$ cat config.mk
export PLATFORM = asap7
export DESIGN_NAME = multi_result_fifo
export DESIGN_NICKNAME = d
export VERILOG_FILES = /design/src/rtl/multi_result_fifo.sv
export SDC_FILE = /design/constraint.sdc
export NUM_CORES = 1
export LEC_CHECK = 0
export ABC_AREA = 1
export ABC_CLOCK_PERIOD_IN_PS = 460
export BUFFER_PORTS_ARGS = -buffer_cell BUFx2_ASAP7_75t_R
export CAP_MARGIN = 20
export CORE_ASPECT_RATIO = 0.9
export CORE_MARGIN = 2.5
export CORE_UTILIZATION = 45
export CORNER = WC
export DETAILED_ROUTE_END_ITERATION = 10
export PLACE_DENSITY = 0.76
export SYNTH_ARGS = -nofsm -noshare
export SYNTH_HDL_FRONTEND = slang
export SYNTH_SLANG_ARGS = --single-unit
export TNS_END_PERCENT = 1
$ cat constraint.sdc
# times in ps, capacitances in fF
create_clock -name clk -period 460 [get_ports clk]
set_input_delay 92 -clock clk [delete_from_list [all_inputs] [get_ports clk]]
set_output_delay 92 -clock clk [all_outputs]
set_load 0.5 [all_outputs]
$ cat src/rtl/multi_result_fifo.sv
// ---------------------------------------------------------------------------
// multi_result_fifo
//
// Result buffer behind the shift-add multiplier controller. Finished
// products arrive as single-cycle pulses with no backpressure. They are
// stored in a DEPTH-entry FIFO and presented downstream on a valid/ready
// handshake. The block also counts multiplications that are still in flight
// and grants start permission upstream only when the buffer is guaranteed
// to have room for every outstanding result.
//
// Handshake: a head entry transfers on every rising edge where
// out_valid && out_ready. While out_valid is high and out_ready is low,
// out_valid and out_data hold their values (rst excepted).
//
// Ports:
//   clk          clock, rising edge
//   rst          synchronous active-high reset
//   op_start     pulse: multiplier accepted an operand pair
//   mul_valid    pulse: mul_product carries a finished result
//   mul_product  finished product, 2*WIDTH bits
//   allow_start  upstream may start an op this cycle (registers only)
//   out_valid    head entry valid (registered)
//   out_data     head entry (registered)
//   out_ready    consumer accepts head this cycle
//   count        FIFO occupancy
//   overflow     sticky: a result was dropped on a full FIFO
//   proto_err    sticky: upstream protocol violation seen
// ---------------------------------------------------------------------------
module multi_result_fifo #(
  parameter int WIDTH = 4,
  parameter int DEPTH = 4
) (
  input  logic                         clk,
  input  logic                         rst,
  input  logic                         op_start,
  input  logic                         mul_valid,
  input  logic [2*WIDTH-1:0]           mul_product,
  output logic                         allow_start,
  output logic                         out_valid,
  output logic [2*WIDTH-1:0]           out_data,
  input  logic                         out_ready,
  output logic [$clog2(DEPTH+1)-1:0]   count,
  output logic                         overflow,
  output logic                         proto_err
);

  localparam int DW = 2 * WIDTH;
  localparam int PW = $clog2(DEPTH);
  localparam int CW = $clog2(DEPTH + 1);
  localparam logic [CW-1:0] DEPTH_C = CW'(DEPTH);

  logic [DW-1:0] mem_q [DEPTH];
  logic [DW-1:0] mem_d [DEPTH];
  logic [PW-1:0] wp_q, wp_d;
  logic [PW-1:0] rp_q, rp_d;
  logic [CW-1:0] count_q, count_d;
  logic [CW-1:0] in_flight_q, in_flight_d;
  logic          out_valid_q, out_valid_d;
  logic [DW-1:0] out_data_q, out_data_d;
  logic          overflow_q, overflow_d;
  logic          proto_err_q, proto_err_d;

  logic          pop;
  logic          push;
  logic          full;
  logic          drop;
  logic [CW:0]   occupancy;

  always_comb begin
    pop  = out_valid_q && out_ready;
    full = (count_q == DEPTH_C);
    // A pop in the same cycle frees the slot, so a full FIFO still accepts.
    push = mul_valid && (!full || pop);
    drop = mul_valid && full && !pop;

    // Outstanding results plus stored results must never exceed DEPTH.
    occupancy   = {1'b0, count_q} + {1'b0, in_flight_q};
    allow_start = (occupancy < {1'b0, DEPTH_C});

    mem_d = mem_q;
    if (push) begin
      mem_d[wp_q] = mul_product;
    end

    wp_d = push ? wp_q + 1'b1 : wp_q;
    rp_d = pop  ? rp_q + 1'b1 : rp_q;

    count_d = count_q;
    case ({push, pop})
      2'b10:   count_d = count_q + 1'b1;
      2'b01:   count_d = count_q - 1'b1;
      default: count_d = count_q;
    endcase

    in_flight_d = in_flight_q;
    if (op_start && !mul_valid && (in_flight_q != DEPTH_C)) begin
      in_flight_d = in_flight_q + 1'b1;
    end else if (mul_valid && !op_start && (in_flight_q != '0)) begin
      in_flight_d = in_flight_q - 1'b1;
    end

    overflow_d  = overflow_q | drop;
    proto_err_d = proto_err_q
                | (op_start && !allow_start)
                | (mul_valid && !op_start && (in_flight_q == '0));

    // Output register is loaded from the next-state view of the array so a
    // push into an empty FIFO is visible exactly one cycle later.
    out_valid_d = (count_d != '0);
    out_data_d  = mem_d[rp_d];
  end

  always_ff @(posedge clk) begin
    if (rst) begin
      mem_q       <= '{default: '0};
      wp_q        <= '0;
      rp_q        <= '0;
      count_q     <= '0;
      in_flight_q <= '0;
      out_valid_q <= 1'b0;
      out_data_q  <= '0;
      overflow_q  <= 1'b0;
      proto_err_q <= 1'b0;
    end else begin
      mem_q       <= mem_d;
      wp_q        <= wp_d;
      rp_q        <= rp_d;
      count_q     <= count_d;
      in_flight_q <= in_flight_d;
      out_valid_q <= out_valid_d;
      out_data_q  <= out_data_d;
      overflow_q  <= overflow_d;
      proto_err_q <= proto_err_d;
    end
  end

  assign out_valid = out_valid_q;
  assign out_data  = out_data_q;
  assign count     = count_q;
  assign overflow  = overflow_q;
  assign proto_err = proto_err_q;

endmodule

; ---- After elaboration in Yosys (flattened, before gate mapping)
; Cells that the tools add are included.
[op_classes]
shift = 0
div = 0
bitwise_logic = 5
mux = 11
reduce_logical = 21
eq_ne = 4
add_sub_neg = 7
multipliers = 0
order_cmp = 4
[op_table]
columns = op, count
row1 = bitwise mux 32 bit, 1
row2 = two-way mux 32 bit, 1
row3 = two-way mux 8 bit, 3
row4 = binary-select mux 8 bit (select 2 bit), 1
row5 = demux 8 bit (select 2 bit), 1
row6 = logical AND 1 bit, 11
row7 = adder 3 x 1 -> 3 bit (second input constant), 2
row8 = >= comparator 3 bit (second input constant), 2
row9 = two-way mux 3 bit, 2
row10 = inverter 2 -> 3 bit, 2
row11 = one-hot mux 3 bit (2 select lines), 1
row12 = nonzero test 3 bit, 2
row13 = subtractor 3 x 1 -> 3 bit (second input constant), 2
row14 = logical NOT 1 bit, 5
row15 = adder 2 x 1 -> 2 bit (second input constant), 2
row16 = adder 3 x 3 -> 4 bit, 1
row17 = less-than comparator 4 x 3 -> 1 bit (second input constant), 1
row18 = equality test 3 bit (second input constant), 1
row19 = logical NOT 3 bit, 1
row20 = less-than comparator 3 x 1 -> 1 bit (second input constant), 1
row21 = != test 3 bit (second input constant), 1
row22 = bitwise OR 1 bit, 3
row23 = equality test 2 x 1 -> 1 bit (second input constant), 1
row24 = equality test 2 bit (second input constant), 1
row25 = 3 further kinds, 3
[totals]
out_inout_bits = 15
reg_bits = 53
rom_bits = 0
elab_cells = 64
ram_bits = 0
latchBits = 0
memories = 0
in_bits = 13

; ---- Longest topological paths before layout
; Gate-level depths: netlist of run 1.
[depth]
word_depth = 10
depth_mapped = 10
ltp_nobuf = 9

; ---- Worst setup path after synthesis of run 1
; No wires, ideal clock.
[synth_path]
path_type = flip-flop to flip-flop
startpoint = register out_valid_q (netlist: out_valid)
endpoint = register out_valid_q (netlist: out_valid)
setup_slack_ps = 55.9
t_required_ps = 430.1
setup_time_ps = 29.9
n_path_buf = 0
arrival_ps = 374.2
period_less_slack_ps = 404.1
stages_incl_launch_ff = 10
cell_sequence = DFFHQNx1 > INVx4 > NAND2x2 > INVx2 > NAND2x1 > FAx1 > OAI21x1 > OAI21x1 > NOR2x1 > AOI21x1
[synth_between]
elab_chain_cells = 6
elab_cells_between_ends = 7
classes_between = 2 x eq/ne / 1 x mux / 4 x reduce/logical
[synth_rtl]
columns = element, line_no
row1 = "start, declared", 58  ; logic out_valid_q, out_valid_d;
row2 = "start signal, assigned", 130  ; out_valid_q <= out_valid_d;
row3 = logical AND 1 bit (*), 70  ; pop = out_valid_q && out_ready;
row4 = logical OR 1 bit, 73  ; push = mul_valid && (!full || pop);
row5 = logical AND 1 bit, 73
row6 = equality test 2 x 1 -> 1 bit / equality test 2 bit (equally long branches), 89  ; case ({push, pop})
row7 = one-hot mux 3 bit (2 select lines) (*), 89
row8 = nonzero test 3 bit (*), 109  ; out_valid_d = (count_d != '0);
; Every way passes the cells marked *; elsewhere a longest branch is shown, timed or not.
; A chain may end at the register's enable or synchronous reset.

; ---- Worst setup path after layout of run 1
[layout_path]
startpoint = register count_q[1] (netlist: count[1])
endpoint = output allow_start
[layout_between]
elab_chain_cells = 2
[layout_rtl]
columns = element, line_no
row1 = "start, declared", 56  ; logic [CW-1:0] count_q, count_d;
row2 = "start signal, assigned", 128  ; count_q <= count_d;
row3 = adder 3 x 3 -> 4 bit, 77  ; occupancy = {1'b0, count_q} + {1'b0, in_flight_q};
row4 = less-than comparator 4 x 3 -> 1 bit, 78  ; allow_start = (occupancy < {1'b0, DEPTH_C});
row5 = "end, declared", 38  ; output logic allow_start,
; No other way between the ends.

==> metrics.md, run 1 <==
| Metric | Value |
|---|---|
| Number of setup violations in the final report | `0` |
| M3 routed WL | `406 um` |
| Total Neg Setup Slack | `0 ps` |
| RSZ-0062 raised after global routing | `no` |
| Vias in the first global route | `2763` |
| Comb pwr share | `33.6%` |
| # hold bufs at CTS | `0` |
| Die height | `14.74 um` |
| Storage element area | `15.45 sq um` |
| Slowest cell on the critical path | `DFFHQNx1` |
| Netlist Area Pre-Place | `47.46 sq um` |
| CP max FO | `5` |
| Max incr delay on CP | `96 ps` |
| Critical path cell sequence | `BUFx2 > OA211x2 > AND2x2 > BUFx2` |
| Num rows | `35` |
| Initial Util | `46.73%` |
| Chip width | `15.82 um` |
| Area of the multi-input gates | `26.11 sq um` |
| Critical Path RT | `368 ps` |
| Area of the die | `233.3 sq um` |
| Status | `completed` |
| Uppermost layer routed | `M5` |
| Top delay family on crit path | `flip-flops` |
| Clk slew on worst S/H paths | `46 ps` |
| Final hold vios | `0` |
| Largest net degree at the start of global routing | `43` |
| Ant. Diodes | `0` |
| Commonest non-fill, non-tap cell in the layout | `AOI21x1` |
| Initial DRC Count | `59` |
| DR WL/cell | `1.776 um` |
| Relative slew slack | `44.13%` |
| Main combinational cell family by area after synthesis | `compound AO/OA/AOI/OAI gates` |
| DRT Pass-1 Iters | `4` |
| Post-Syn Instances | `364` |
| Adder-Cell Fraction of Synth Area | `0.4301%` |
| Switching part of the total power | `35.70%` |
| Crit. End Element | `output pin` |
| Layout area overhead | `8.049%` |
| Tcrit/Tclk final | `97.07%` |
| Core region area | `101.6 sq um` |
| Asr flop ratio synth | `0%` |
| Slew Limit Fails | `0` |
| Fin nets | `403` |
| Drt total wl | `817 um` |
| CTS Buf Count | `5` |
| Power Density | `5525 nW/um^2` |
| Fmax | `2240 MHz` |
| CTS root buf | `BUFx4` |
| Clock Skew | `6.912 ps` |
| WL M4 | `72 um` |
| Syn Nets | `378` |
| TritonCTS clock tree | `built` |
| Compound-Gate Fraction of Synth Area | `34.96%` |
| Class of the worst hold path | `in -> reg` |
| DPL Wire Length | `593.3 um` |
| Worst setup SP type | `flip-flop` |
| Syn_area_per_cell | `0.1304 sq um` |
| Post-synth top flop | `DFFHQNx1` |
| Crit path top cell by count | `BUFx2` |
| Tot Pwr | `283.3 uW` |
| Clock Tree Buf Depth | `2` |
| GRT Util Overall | `4.388%` |
| Post-route DRC | `0` |
| # fillers | `485` |
| Post-synth cell types | `28` |
| I/O pin count | `28` |
| Yosys warning total | `1` |
| Leak pwr | `582.1 nW` |
| First-pass GRT wire length | `1338 um` |
| Cell area after layout | `51.28 sq um` |
| Final worst path period need | `446.5 ps` |
| Switch Pwr | `101.2 uW` |
| # placed instances | `446` |
| Xor/xnor cell area share of the yosys netlist | `1.014%` |
| Final setup margin | `13.48 ps` |
| Max Cap Viol | `0` |
| Gpl congestion | `0.5409` |
| Internal | `181.6 uW` |
| DP Worst Slack | `49.67 ps` |
| I/O Buffers | `27` |
| M2 wire length | `308 um` |
| Simple logic cell fraction of the synthesized area | `18.62%` |
| Vias per cell | `6.493` |
| Slew @ Worst Pin | `178.8 ps` |
| Crit path DAT | `355 ps` |
| Worst-skew pair later-pin latency | `86 ps` |
| Most frequent cells in the layout | `76 x AOI21x1, 57 x INVx1, 53 x DFFHQNx1` |
| Seq/Total Area, Yosys | `32.57%` |
| GRT overflow | `0` |
| H-tree levels | `2` |
| CTS sink count | `53` |
| Ratio of cells with drive above 1 in the final layout | `22.05%` |
| WS Path Type | `reg -> out` |
| Seq pwr share | `44.2%` |
| Max VDD drop | `2.124 mV` |
| Synth Register Bits | `53` |
| Finished Layout Cells | `460` |
| Reg2reg setup slack | `36 ps` |
| Post-DRT Antenna Nets | `0` |
| Placed Area | `49.86 sq um` |
| Clock power share | `22.2%` |
| Total vias in the final route | `2987` |
| Buffers plus inverters on the worst setup path | `2` |
[layout make-up]
type	instances	share of cell area, %
Clock buffer	8	1.848
Timing Repair Buffer	46	6.995
Tap cell	70	3.981
Multi-Input combinational cell	217	50.92
Inverter	66	6.113
Sequential cell	53	30.14
[registers in the layout, summed over array words and instances (netlist names)]
register	cells
count	3
out_valid	1
in_flight_q	3
proto_err	1
rp_q	2
overflow	1
wp_q	2
mem_q	32
out_data	8
[power groups by stage]
stage               Sequential [mW]  Combinational [mW]  Clock [mW]
floorplan                     0.130              0.0840           0
global placement              0.130              0.0925           0
CTS                           0.125              0.0940      0.0638
detailed placement            0.130              0.0933           0
finish                        0.125              0.0953      0.0629
global route                  0.126               0.101      0.0667
[tightest hold or removal path: stages]
cell	delay (ps)
BUFx2	34
NAND3x1	32
AOI21x1	17
[repair_timing]
action,4_1_cts,5_1_grt
endpoints found under the setup margin,1,1
gates cloned,0,0
resized for setup,1,1
setup buffers,1,5
[path summary, 6_finish.rpt]
check / startpoint / end / depth (start not counted)
max reg2reg: count[1] / out_data[5] / 9
max: count[1] / allow_start / 4
min reg2reg: mem_q[18] / mem_q[18] / 3
min: mul_product[7] / mem_q[23] / 3
[synthesized netlist by cell type (4+ instances only)]
| library cell | n | area [sq um] |
|---|---|---|
| AOI21x1 | 76 | 8.865 |
| OA21x2 | 7 | 0.7144 |
| AND2x2 | 6 | 0.5249 |
| BUFx6f | 5 | 0.7290 |
| BUFx2 | 16 | 1.166 |
| OAI21x1 | 52 | 6.065 |
| AO21x1 | 4 | 0.3499 |
| DFFHQNx1 | 53 | 15.45 |
| NAND3x1 | 34 | 5.453 |
| INVx1 | 58 | 2.537 |
| NOR2x1 | 9 | 0.7873 |
| INVx2 | 6 | 0.3499 |
| NAND2x1 | 13 | 1.137 |
[kinds of logic after synthesis]
| logic type | Yosys count |
|---|---|
| adder cells (fa/ha/maj) | 1 |
| AND/OR/NAND/NOR | 70 |
| AO/OA/AOI/OAI | 143 |
| XOR/XNOR | 3 |
| buffers and inverters | 94 |
| flip-flops | 53 |
[routing by layer]
metal	up-vias	GRT usage [%]
M5	0	1.200
M2	1611	10.04
M3	121	8.450
M7	-	0
M1	1230	-
M6	0	0
M4	25	1.611
[stage by stage]
stage | hold WS, ps | utilization [%]
3_3_place_gp | 93.06 | 49.10
2_1_floorplan | 91.95 | -
5_1_grt | 61.67 | 50.50
4_1_cts | 61.97 | 50.12
3_5_place_dp | 93.79 | 49.10
6_report | 63.90 | 50.50
Note: power is estimated with default switching activity, not from simulation.
==> inputs of run 2 (changes only) <==
--- a/config.mk
+++ b/config.mk
@@ -6,7 +6,7 @@
 export NUM_CORES = 1
 export LEC_CHECK = 0
 export ABC_AREA = 1
-export ABC_CLOCK_PERIOD_IN_PS = 460
+export ABC_CLOCK_PERIOD_IN_PS = 420
 export BUFFER_PORTS_ARGS = -buffer_cell BUFx2_ASAP7_75t_R
 export CAP_MARGIN = 20
 export CORE_ASPECT_RATIO = 0.9
==> constraint.sdc (replaced) <==
# times in ps, capacitances in fF
create_clock -name clk -period 420 [get_ports clk]
set_input_delay 84 -clock clk [delete_from_list [all_inputs] [get_ports clk]]
set_output_delay 84 -clock clk [all_outputs]
set_load 0.5 [all_outputs]
==> run 2 against run 1 <==
Net effect: sequential power rose by 9.6%; die area unchanged; setup slack got worse by 6.4 ps; sequential share of layout area shrank 0.39 points; register-to-register slack worse by 21 ps; clock skew about the same; largest cell class unchanged; highest routed layer unchanged.
==> metrics.md, run 2 (synthesis gave the netlist of run 1 again) <==
| Metric | Value |
|---|---|
| Initial DRC Count | `53` |
| Clock Tree Buf Depth | `2` |
| Num rows | `35` |
| Vias in the first global route | `2966` |
| Chip width | `15.82 um` |
| # fillers | `521` |
| Fin nets | `408` |
| Layout area overhead | `9.462%` |
| Status | `completed` |
| Area of the die | `233.3 sq um` |
| I/O pin count | `28` |
| M2 wire length | `321 um` |
| DR WL/cell | `1.892 um` |
| Uppermost layer routed | `M5` |
| Worst-skew pair later-pin latency | `86 ps` |
| M3 routed WL | `456 um` |
| Slew Limit Fails | `0` |
| Tot Pwr | `320.6 uW` |
| Initial Util | `46.73%` |
| # hold bufs at CTS | `0` |
| Worst setup SP type | `flip-flop` |
| Most frequent cells in the layout | `76 x AOI21x1, 56 x INVx1, 53 x DFFHQNx1` |
| GRT Util Overall | `4.729%` |
| Ratio of cells with drive above 1 in the final layout | `23.10%` |
| DPL Wire Length | `639.1 um` |
| Drt total wl | `878 um` |
| DRT Pass-1 Iters | `3` |
| Relative slew slack | `39.68%` |
| Number of setup violations in the final report | `0` |
| First-pass GRT wire length | `1434 um` |
| Tcrit/Tclk final | `98.32%` |
| RSZ-0062 raised after global routing | `yes` |
| H-tree levels | `2` |
| CP max FO | `2` |
| Max VDD drop | `2.899 mV` |
| Post-route DRC | `0` |
| Gpl congestion | `0.5334` |
| Crit. End Element | `output pin` |
| DP Worst Slack | `14.97 ps` |
| CTS Buf Count | `5` |
| Ant. Diodes | `0` |
| Commonest non-fill, non-tap cell in the layout | `AOI21x1` |
| Fmax | `2422 MHz` |
| Slew @ Worst Pin | `193.0 ps` |
| WL M4 | `72 um` |
| Largest net degree at the start of global routing | `43` |
| Clk slew on worst S/H paths | `46 ps` |
| TritonCTS clock tree | `built` |
| Final worst path period need | `412.9 ps` |
| Vias per cell | `6.595` |
| WS Path Type | `reg -> out` |
| Die height | `14.74 um` |
| Reg2reg setup slack | `15 ps` |
| Total vias in the final route | `3060` |
| CTS root buf | `BUFx4` |
| CTS sink count | `53` |
| Leak pwr | `598.7 nW` |
| Power Density | `6171 nW/um^2` |
| Clock Skew | `6.884 ps` |
| Flip-flop count of the largest register after layout | `32` |
| Core region area | `101.6 sq um` |
| Max Cap Viol | `0` |
| I/O Buffers | `27` |
| Final setup margin | `7.073 ps` |
| Crit path DAT | `329 ps` |
| Largest Register | `mem_q` |
| Post-DRT Antenna Nets | `0` |
| Final hold vios | `0` |
| GRT overflow | `0` |
| Class of the worst hold path | `in -> reg` |
| Critical Path RT | `336 ps` |
-- run 2: changes by cell type in the layout (fill, tap and decap cells not counted) --
cell    change
BUFx6f      +2
INVx1       -1
BUFx2       +2
BUFx10      -1
INVx3       +1
BUFx24      +1
BUFx4f      -1
BUFx3       +1
-- run 2: layout make-up --
cell class	instances	area [sq um]	area share, %
inverters	66	3.164	6.090
well taps	70	2.041	3.929
clock buffers	7	1.064	2.049
flip-flops and latches	53	15.45	29.75
multi-input cells	217	26.11	50.27
repair buffers	51	4.112	7.915
-- run 2: timing repair --
item,in CTS,in global routing
gates resized for setup,3,4
pin swaps,0,1
setup endpoints to repair,1,9
setup buffers,6,1
cloned,0,0
-- run 2: power breakdown --
part	switching, mW	internal, mW	total (mW)
clock	0.0372	0.0390	0.0762
combinational	0.0697	0.0373	0.107
sequential	0.00500	0.132	0.137
total	0.112	0.208	0.321
-- run 2: path summary, 6_finish.rpt --
kind | from | end | depth (start not counted)
setup / recovery | count[0] | allow_start | 6
hold / removal | mul_product[4] | mem_q[28] | 3
setup reg to reg | count[0] | out_data[6] | 9
hold reg to reg | mem_q[24] | mem_q[24] | 3
-- run 2: layer usage --
layer	GRT usage (%)	up-vias
M1	-	1239
M2	10.12	1671
M3	9.871	126
M6	0	0
M7	0	-
M4	1.492	24
M5	1.322	0
-- run 2: per-stage QoR --
stage / instance area (sq um) / TNS (ps) / util (%) / hold WS [ps] / cells
after global routing: 51.95 / -4.916 / 51.16 / 54.63 / 464
after detailed placement: 50.23 / 0 / 49.46 / 94.28 / 450
after global placement: 50.23 / 0 / 49.46 / 93.14 / 450
after floorplan: 47.46 / 0 / - / 91.95 / 364
after CTS: 51.79 / 0 / 51.00 / 55.41 / 463
final: 51.95 / 0 / 51.16 / 55.33 / 464
-- run 2: critical path: stages, from the launching register on --
cell and delay (ps):
DFFHQNx1 88, BUFx3 38, INVx3 13, NAND2x1 11
AO21x1 33, AND2x2 33, BUFx3 27
==> inputs of run 3 (changes only) <==
--- a/config.mk
+++ b/config.mk
@@ -6,15 +6,17 @@
 export NUM_CORES = 1
 export LEC_CHECK = 0
 export ABC_AREA = 1
-export ABC_CLOCK_PERIOD_IN_PS = 420
 export BUFFER_PORTS_ARGS = -buffer_cell BUFx2_ASAP7_75t_R
 export CAP_MARGIN = 20
+export CELL_PAD_IN_SITES_DETAIL_PLACEMENT = 0
+export CELL_PAD_IN_SITES_GLOBAL_PLACEMENT = 2
 export CORE_ASPECT_RATIO = 0.9
 export CORE_MARGIN = 2.5
-export CORE_UTILIZATION = 45
+export CORE_UTILIZATION = 40
 export CORNER = WC
 export DETAILED_ROUTE_END_ITERATION = 10
-export PLACE_DENSITY = 0.76
+export GPL_TIMING_DRIVEN = 0
+export PLACE_DENSITY = 0.92
 export SYNTH_ARGS = -nofsm -noshare
 export SYNTH_HDL_FRONTEND = slang
 export SYNTH_SLANG_ARGS = --single-unit
==> run 3 against run 2 <==
Net effect: worst hold slack got worse by 33 ps; clock skew fell by 0.36 ps; total power rose by 7.7%; setup slack improved by 0.53 ps; via count rose by 3.3%; flip-flop and latch count did not move; die area rose by 8.3%.
==> metrics.md, run 3 (synthesis gave the netlist of run 1 again) <==
| Metric | Value |
|---|---|
| Status | `completed` |
| Tcrit/Tclk final | `98.19%` |
| Drt total wl | `932 um` |
| Num rows | `37` |
| Slew Limit Fails | `0` |
| Ant. Diodes | `0` |
| Post-DRT Antenna Nets | `0` |
| Fin nets | `418` |
| First-pass GRT wire length | `1454 um` |
| Most frequent cells in the layout | `76 x AOI21x1, 56 x INVx1, 53 x DFFHQNx1` |
| Largest Register | `mem_q` |
| Commonest non-fill, non-tap cell in the layout | `AOI21x1` |
| Gpl congestion | `0.5271` |
| CTS Buf Count | `5` |
| DPL Wire Length | `686.5 um` |
| Core region area | `113.8 sq um` |
| Die height | `15.33 um` |
| GRT overflow | `0` |
| Buffers plus inverters on the worst setup path | `2` |
| Largest net degree at the start of global routing | `17` |
| Final hold vios | `0` |
| Clock Skew | `6.524 ps` |
| Final worst path period need | `412.4 ps` |
| Slowest cell on the critical path | `DFFHQNx1` |
| Post-route DRC | `0` |
| Total vias in the final route | `3160` |
| Class of the worst hold path | `in -> reg` |
| DRT Pass-1 Iters | `4` |
| I/O pin count | `28` |
| # placed instances | `456` |
| DR WL/cell | `1.946 um` |
| Worst setup SP type | `flip-flop` |
| Power Density | `6390 nW/um^2` |
| Ratio of cells with drive above 1 in the final layout | `25.43%` |
| Layout area overhead | `13.86%` |
| Initial DRC Count | `16` |
| Fmax | `2425 MHz` |
| CTS root buf | `BUFx4` |
| Slew @ Worst Pin | `122.0 ps` |
| TritonCTS clock tree | `built` |
| Clk slew on worst S/H paths | `44 ps` |
| Max VDD drop | `1.579 mV` |
| Initial Util | `41.69%` |
| Max incr delay on CP | `101 ps` |
| Chip width | `16.48 um` |
| Vias per cell | `6.597` |
| Relative slew slack | `61.87%` |
| Crit path DAT | `328 ps` |
| I/O Buffers | `18` |
| Number of setup violations in the final report | `0` |
| Finished Layout Cells | `479` |
| Area of the die | `252.7 sq um` |
| H-tree levels | `2` |
| WS Path Type | `reg -> out` |
| RSZ-0062 raised after global routing | `yes` |
| Crit. End Element | `output pin` |
| CTS sink count | `53` |
| GRT Util Overall | `4.544%` |
| Leak pwr | `633.6 nW` |
| Critical Path RT | `336 ps` |
| CP max FO | `3` |
| Clock Tree Buf Depth | `2` |
| Flip-flop count of the largest register after layout | `32` |
| Vias in the first global route | `2818` |
| Top delay family on crit path | `flip-flops` |
| Critical path cell sequence | `INVx2 > NAND2x1 > AO21x1 > AND2x4 > BUFx2` |
| Total Neg Setup Slack | `0 ps` |
| Max Cap Viol | `0` |
| Worst-skew pair later-pin latency | `88 ps` |
| Final Util | `47.47%` |
## run 3: routing by layer
layer | routed length [um] | vias to the layer above | track usage (%)
M1 | - | 1260 | -
M2 | 412 | 1748 | 11.50
M3 | 416 | 127 | 7.806
M4 | 68 | 25 | 1.453
M5 | 35 | 0 | 1.469
M6 | 0 | 0 | 0
M7 | 0 | - | 0
## run 3: cell type report
| cell class | instances | area, sq um |
|---|---|---|
| fillers | 590 | 59.79 |
| multi-input cells | 217 | 26.23 |
| flip-flops and latches | 53 | 15.45 |
| plain buffers | 28 | 3.178 |
| inverters | 66 | 3.164 |
| repair buffers | 33 | 2.493 |
| well taps | 74 | 2.158 |
| clock buffers | 8 | 1.356 |
## run 3: metrics by stage
step | instance area [sq um] | setup WS [ps] | power [mW] | hold slack [ps]
floorplan | 47.46 | 15.95 | 0.2339 | 91.95
global placement | 50.93 | -19.75 | 0.2521 | 93.07
detailed placement | 50.93 | -26.28 | 0.2526 | 94.08
CTS | 52.68 | -7.502 | 0.3408 | 21.99
global route | 54.03 | -6.856 | 0.3566 | 21.08
finish | 54.03 | 7.602 | 0.3453 | 22.26
## run 3: worst register-to-register path, stage delays in order (launching register included)
cell,delay (ps)
DFFHQNx1,101
BUFx3,43
NAND2x1,22
NOR2x1,22
AOI21x1,25
BUFx6f,42
BUFx12f,39
NAND3x1,24
AOI21x1,25
OAI21x1,22
AOI21x1,23
## run 3: what timing repair did
action / in CTS / in global routing
pin swaps: 1 / 3
hold buffers: 0 / 0
gates resized for setup: 2 / 10
setup endpoints to repair: 10 / 10
setup buffers: 4 / 10
gates cloned: 0 / 1
## run 3: power by group
group | leakage [nW] | switching (mW) | internal [mW] | total, mW
combinational | 468 | 0.0734 | 0.0454 | 0.119
sequential | 139 | 0.00415 | 0.132 | 0.136
clock | 26.6 | 0.0387 | 0.0512 | 0.0899
total | 634 | 0.116 | 0.228 | 0.345
## run 3: final timing paths
| check | start | end | slack, ps | cells past startpoint |
|---|---|---|---|---|
| max | count[0] | allow_start | 8 | 5 |
| min | rst | out_data[0] | 22 | 2 |
| max reg2reg | count[0] | out_data[3] | 8 | 10 |
| min reg2reg | mem_q[31] | mem_q[31] | 93 | 3 |
